<file path="src/rtl/div_clock_monitor_if.sv">
// ============================================================================
// Module  : div_clock_monitor_if
// Brief   : Handshake bundle between the divided-clock monitor and its user.
// Rev     : 1.0  initial release
// ============================================================================
`default_nettype none

interface div_clock_monitor_if #(
  parameter int CNT_W = 8
);
  logic             enable;
  logic             div_in;
  logic             clear_err;
  logic             edge_pulse;
  logic [CNT_W-1:0] period;
  logic             period_valid;
  logic             locked;
  logic             error;

  modport master (
    output enable, div_in, clear_err,
    input  edge_pulse, period, period_valid, locked, error
  );

  modport slave (
    input  enable, div_in, clear_err,
    output edge_pulse, period, period_valid, locked, error
  );
endinterface

`default_nettype wire

</file>
<file path="src/rtl/div_clock_monitor.sv">
// ============================================================================
// Module  : div_clock_monitor
// Brief   : Synchronizes a divided clock, measures its period in clk cycles,
//           tracks lock against EXP_PERIOD +/- TOL and flags sticky errors.
//           Optional duty check: define DIV_CLOCK_MONITOR_DUTY_CHECK_EN.
// Rev     : 1.0  initial release
// ============================================================================
`default_nettype none

module div_clock_monitor #(
  parameter int EXP_PERIOD = 32,
  parameter int TOL        = 1,
  parameter int LOCK_COUNT = 4,
  parameter int CNT_W      = 8
) (
  input  logic                clk,
  input  logic                reset,
  div_clock_monitor_if.slave  mon
);

  localparam logic [1:0] ST_IDLE   = 2'd0;
  localparam logic [1:0] ST_WAIT   = 2'd1;
  localparam logic [1:0] ST_TRACK  = 2'd2;
  localparam logic [1:0] ST_LOCKED = 2'd3;

  localparam int              GOOD_W  = $clog2(LOCK_COUNT + 1);
  localparam logic [CNT_W-1:0] CNT_MAX = {CNT_W{1'b1}};
  localparam logic [CNT_W-1:0] EXP_C   = CNT_W'(EXP_PERIOD);
  localparam logic [CNT_W-1:0] TOL_C   = CNT_W'(TOL);
  localparam logic [GOOD_W-1:0] LOCK_C = GOOD_W'(LOCK_COUNT);

  logic [1:0]        state;
  logic [1:0]        next_state;
  logic              s1;
  logic              s2;
  logic              s3;
  logic              edge_pulse;
  logic [CNT_W-1:0]  cnt;
  logic [CNT_W-1:0]  period_diff;
  logic              period_ok;
  logic              in_tol;
  logic              timeout;
  logic [GOOD_W-1:0] good;
  logic [GOOD_W-1:0] good_inc;
  logic [GOOD_W-1:0] good_next;
  logic              period_load;
  logic              err_set;
  logic              locked;
  logic [CNT_W-1:0]  period_reg;
  logic              period_valid_reg;
  logic              error_reg;

  // Two-flop synchronizer plus one history flop for edge detection
  always_ff @(posedge clk or posedge reset) begin
    if (reset) begin
      s1 <= 1'b0;
      s2 <= 1'b0;
      s3 <= 1'b0;
    end else begin
      s1 <= mon.div_in;
      s2 <= s1;
      s3 <= s2;
    end
  end

  assign edge_pulse = s2 & ~s3;

  // cnt reads P in the edge cycle that closes a period of P cycles
  always_ff @(posedge clk or posedge reset) begin
    if (reset) begin
      cnt <= '0;
    end else if (!mon.enable || state == ST_IDLE) begin
      cnt <= '0;
    end else if (edge_pulse) begin
      cnt <= CNT_W'(1);
    end else if (cnt != CNT_MAX) begin
      cnt <= cnt + 1'b1;
    end
  end

  assign timeout     = (cnt == CNT_MAX);
  assign period_diff = (cnt >= EXP_C) ? (cnt - EXP_C) : (EXP_C - cnt);
  assign period_ok   = (period_diff <= TOL_C);

`ifdef DIV_CLOCK_MONITOR_DUTY_CHECK_EN
  localparam logic [CNT_W-1:0] HALF_C = CNT_W'(EXP_PERIOD / 2);

  logic [CNT_W-1:0] hi_cnt;
  logic [CNT_W-1:0] hi_diff;

  // s2 only rises through an edge, so counting while s2 is high after the
  // reload captures the high time up to the first low sample
  always_ff @(posedge clk or posedge reset) begin
    if (reset) begin
      hi_cnt <= '0;
    end else if (!mon.enable || state == ST_IDLE) begin
      hi_cnt <= '0;
    end else if (edge_pulse) begin
      hi_cnt <= CNT_W'(1);
    end else if (s2 && hi_cnt != CNT_MAX) begin
      hi_cnt <= hi_cnt + 1'b1;
    end
  end

  assign hi_diff = (hi_cnt >= HALF_C) ? (hi_cnt - HALF_C) : (HALF_C - hi_cnt);
  assign in_tol  = period_ok && (hi_diff <= TOL_C);
`else
  assign in_tol  = period_ok;
`endif

  assign good_inc = good + 1'b1;

  always_ff @(posedge clk or posedge reset) begin
    if (reset) begin
      state <= ST_IDLE;
    end else begin
      state <= next_state;
    end
  end

  always_comb begin
    next_state = state;
    if (!mon.enable) begin
      next_state = ST_IDLE;
    end else begin
      case (state)
        ST_IDLE:   next_state = ST_WAIT;
        ST_WAIT:   if (edge_pulse) next_state = ST_TRACK;
        ST_TRACK: begin
          if (edge_pulse) begin
            if (in_tol && good_inc == LOCK_C) next_state = ST_LOCKED;
          end else if (timeout) begin
            next_state = ST_WAIT;
          end
        end
        ST_LOCKED: begin
          if (edge_pulse) begin
            if (!in_tol) next_state = ST_TRACK;
          end else if (timeout) begin
            next_state = ST_WAIT;
          end
        end
        default:   next_state = ST_IDLE;
      endcase
    end
  end

  always_comb begin
    period_load = 1'b0;
    err_set     = 1'b0;
    good_next   = good;
    locked      = (state == ST_LOCKED);
    if (!mon.enable) begin
      good_next = '0;
    end else begin
      case (state)
        ST_IDLE: good_next = '0;
        ST_WAIT: if (edge_pulse) good_next = '0;
        ST_TRACK: begin
          if (edge_pulse) begin
            period_load = 1'b1;
            good_next   = in_tol ? good_inc : '0;
          end else if (timeout) begin
            good_next = '0;
          end
        end
        ST_LOCKED: begin
          if (edge_pulse) begin
            period_load = 1'b1;
            if (!in_tol) begin
              err_set   = 1'b1;
              good_next = '0;
            end
          end else if (timeout) begin
            err_set   = 1'b1;
            good_next = '0;
          end
        end
        default: good_next = '0;
      endcase
    end
  end

  // A new fault wins over a simultaneous clear request
  always_ff @(posedge clk or posedge reset) begin
    if (reset) begin
      good             <= '0;
      period_reg       <= '0;
      period_valid_reg <= 1'b0;
      error_reg        <= 1'b0;
    end else begin
      good             <= good_next;
      period_valid_reg <= period_load;
      if (period_load) period_reg <= cnt;
      if (err_set) begin
        error_reg <= 1'b1;
      end else if (mon.clear_err) begin
        error_reg <= 1'b0;
      end
    end
  end

  assign mon.edge_pulse   = edge_pulse;
  assign mon.period       = period_reg;
  assign mon.period_valid = period_valid_reg;
  assign mon.locked       = locked;
  assign mon.error        = error_reg;

endmodule

`default_nettype wire

</file>
<file path="src/flat_wrapper.sv">
// flat-port wrapper written by rule: the top's interface ports become plain ports
module div_clock_monitor_flat 
#(
  parameter int EXP_PERIOD = 32,
  parameter int TOL        = 1,
  parameter int LOCK_COUNT = 4,
  parameter int CNT_W      = 8
)
  (clk, reset, mon_enable, mon_div_in, mon_clear_err, mon_edge_pulse, mon_period, mon_period_valid, mon_locked, mon_error);
  div_clock_monitor_if #(.CNT_W(CNT_W)) mon_i ();
  input  logic clk;
  input  logic reset;
  input wire logic [$bits(mon_i.enable)-1:0] mon_enable;
  input wire logic [$bits(mon_i.div_in)-1:0] mon_div_in;
  input wire logic [$bits(mon_i.clear_err)-1:0] mon_clear_err;
  output wire logic [$bits(mon_i.edge_pulse)-1:0] mon_edge_pulse;
  output wire logic [$bits(mon_i.period)-1:0] mon_period;
  output wire logic [$bits(mon_i.period_valid)-1:0] mon_period_valid;
  output wire logic [$bits(mon_i.locked)-1:0] mon_locked;
  output wire logic [$bits(mon_i.error)-1:0] mon_error;
  assign mon_i.enable = mon_enable;
  assign mon_i.div_in = mon_div_in;
  assign mon_i.clear_err = mon_clear_err;
  assign mon_edge_pulse = mon_i.edge_pulse;
  assign mon_period = mon_i.period;
  assign mon_period_valid = mon_i.period_valid;
  assign mon_locked = mon_i.locked;
  assign mon_error = mon_i.error;
  div_clock_monitor #(.EXP_PERIOD(EXP_PERIOD), .TOL(TOL), .LOCK_COUNT(LOCK_COUNT), .CNT_W(CNT_W)) u_core (.clk(clk), .reset(reset), .mon(mon_i));
endmodule
</file>
<file path="config.mk">
export PLATFORM = asap7
export DESIGN_NAME = div_clock_monitor_flat
export DESIGN_NICKNAME = d
export VERILOG_FILES = /design/src/rtl/div_clock_monitor_if.sv /design/src/rtl/div_clock_monitor.sv /design/src/flat_wrapper.sv
export SDC_FILE = /design/constraint.sdc
export NUM_CORES = 1
export LEC_CHECK = 0
export BUFFER_PORTS_ARGS = -buffer_cell BUFx2_ASAP7_75t_R
export CELL_PAD_IN_SITES_DETAIL_PLACEMENT = 1
export CELL_PAD_IN_SITES_GLOBAL_PLACEMENT = 2
export CORE_MARGIN = 1
export CORE_UTILIZATION = 27
export CORNER = BC
export DETAILED_ROUTE_END_ITERATION = 8
export GPL_TIMING_DRIVEN = 1
export PLACE_DENSITY = 0.66
export RECOVER_POWER = 100
export SYNTH_ARGS = -nofsm -noshare
export SYNTH_HDL_FRONTEND = slang
export SYNTH_SLANG_ARGS = --single-unit
</file>
<file path="constraint.sdc">
# times in ps, capacitances in fF
create_clock -name clk -period 580 [get_ports clk]
set_clock_uncertainty 20 [all_clocks]
set_input_delay 116 -clock clk [delete_from_list [all_inputs] [get_ports clk]]
set_output_delay 116 -clock clk [all_outputs]
set_load 2 [all_outputs]
</file>
==> run metrics <==
worst skew pair latency 37 ps; Final Setup Violations 0; Max Cap Violations 0; Worst path slowest cell DFFASRHQNx1; Post-Syn Instances 133; post-synthesis xor/xnor area fraction 0.8455%; FMAX 3.454 GHz; CP Buf/Inv Count 3; status completed; initial DRC count 22; GRT Util Overall 4.157%; CTS tree done; critical path class flop to output port; hpwl dp 261.2 um; Post-CTS Setup Repair Bufs 0; Avg Cell Area, Syn 0.1426 um^2; area delta synth->final 19.67%; Num CTS Buffers 3; FF+latch count, synth 26; Die W 10.38 um; compound-gate portion of the synthesized area 17.37%; Initial Util 28.16%; share of layout cells above drive strength 1 26.16%; Avg WL per Cell 1.474 um; cell row count 30; min cycle time layout 289.5 ps; PwrDens 7212 nW/um^2; deepest clock path buffer count 2; largest family of logic cells by synthesized area simple AND/OR/NAND/NOR gates; pin count of the biggest net entering global routing 27; crit path max fanout 6; worst slew pin tran 157.9 ps; Port Buffer Count 16; Synthesis Warnings 1; Worst Hold Class flop to flop; post-synthesis simple-gate area fraction 21.21%; Die ar. 107.8 um^2; Worst Setup End Kind output port; Syn Std Cell Area 18.97 um^2; CTS H-Tree Depth 1; most used cell, CP INVx1; final clock period utilization by the worst path 49.91%; first-pass GRT wire length 584 um; Distinct cells, synth 26; Detail Route Antenna Nets 0; Ant. Diodes 0; setup TNS 0 ps; Routed WL 342 um; clock sink total 26; leak pwr 0.009638 uW; Slew Limit Fails 0; critical path's top delay family buffers and inverters; Adder-Cell Fraction of Synth Area 0%; nets 179; Core Box Area 67.36 um^2; clk root buf BUFx2; total power 163.7 uW; GPL Wtd Cong 0.5266; worst-path cell chain INVx1, NAND2x1, INVx1, BUFx2; Die Span Y 10.38 um; routed via count 1250; endpoints failing hold 0; Max rail drop VDD 0.9817 mV; post-synthesis sequential area ratio 51.96%; Reg clk slew, reported paths 31 ps; CTS resizes 0; critical path required time 444 ps; Startpoint Class flop; Worst slew margin 50.64%; vias in the first global route 1236; Hold-fix buffers, CTS 0; First-pass DRT Iterations 2; GRT Residual Overflow 0; Worst Path Arrival 153 ps; DR vias/cell 5.388; CP peak stage delay 43 ps; unrepaired setup endpoints after global routing false; Residual DRC 0; num ports 17
==> per-stage QoR <==
stage / worst slack (ps) / cells / area [um^2] / utilization [%] / hold slack [ps]
6_report: 290.5 / 232 / 22.70 / 33.70 / 12.73
3_5_place_dp: 312.0 / 229 / 22.50 / 33.40 / 12.83
2_1_floorplan: 340.2 / 158 / 20.06 / - / 10.83
3_3_place_gp: 314.9 / 229 / 22.50 / 33.40 / 11.76
4_1_cts: 296.4 / 232 / 22.72 / 33.72 / 13.41
5_1_grt: 281.0 / 232 / 22.70 / 33.70 / 14.69
==> cell type report <==
cell class	instances	area [um^2]
clock buffer	3	0.2187
inverter	25	1.094
fill	421	44.66
tie	26	1.137
multi-input combinational	76	7.480
tap	60	1.750
timing repair buffer	16	1.166
sequential	26	9.856
==> logic make-up after synthesis <==
| family | after synthesis |
|---|---|
| flip-flops | 26 |
| AO/OA/AOI/OAI | 31 |
| other | 1 |
| XOR/XNOR | 1 |
| buffers and inverters | 30 |
| AND/OR/NAND/NOR | 44 |
==> metal layers <==
layer  global-route usage (%)  wire [um]  up-vias
M5                      1.547         12        0
M7                          0          0        -
M2                      9.461        150      702
M4                      1.004         12       13
M1                          -          -      491
M6                          0          0        0
M3                      8.222        167       44
==> path summary, 6_finish.rpt <==
path / from / depth (start not counted) / endpoint / slack, ps
max in group asynchronous: reset / 2 / u_core.cnt[6]$_DFFE_PP0P_ / 420
min: u_core.s1$_DFF_PP0_ / 1 / u_core.s2$_DFF_PP0_ / 13
min reg2reg: u_core.s1$_DFF_PP0_ / 1 / u_core.s2$_DFF_PP0_ / 13
max reg2reg: u_core.cnt[0]$_DFFE_PP0P_ / 6 / u_core.state[0]$_DFFE_PP0P_ / 329
min in group asynchronous: reset / 2 / u_core.mon.period[0]$_DFFE_PP0P_ / 95
max: u_core.s2$_DFF_PP0_ / 4 / mon_edge_pulse / 291
==> where the power goes <==
group	internal, uW	switching, uW
logic	28.7	30.1
registers	70.1	8.40
clock network	7.13	19.3
total	106	57.8
==> Yosys cell counts <==
cell          n  area share [%]
OAI21x1       1            0.61
BUFx2         3             1.2
AO221x1       1            0.77
OA211x2       7             4.3
OR5x1         2             1.2
NAND2x1      15             6.9
TIEHIx1       1            0.23
AND3x1        7             3.2
OR3x1         2            0.92
AND2x2        3             1.4
BUFx4f        1            0.61
AOI211x1      1            0.92
NOR2x1        5             2.3
BUFx6f        1            0.77
DFFASRHQNx1  26              52
AO21x2        1            0.54
XOR2x2        1            0.85
AND4x1        4             2.2
AND5x1        1            0.61
AOI21x1       1            0.61
OA21x2       11             5.9
INVx1        24             5.5
INVx2         1            0.31
OR4x1         2             1.1
OR2x2         3             1.4
AO21x1        8             3.7
==> cells in the final DEF, fill, tap and decap left out <==
master / n
INVx1: 25
OR2x2: 3
AOI21x1: 1
OR4x1: 2
BUFx2: 19
NAND2x1: 15
AOI211x1: 1
OA21x2: 11
AND5x1: 1
OR5x1: 2
AO21x2: 1
XOR2x2: 1
AND2x2: 3
OAI21x1: 1
AO221x1: 1
AND3x1: 7
OA211x2: 7
OR3x1: 2
AO21x1: 8
DFFASRHQNx1: 26
TIEHIx1: 26
AND4x1: 4
NOR2x1: 5
No activity file was read; power rests on OpenSTA's default activity.
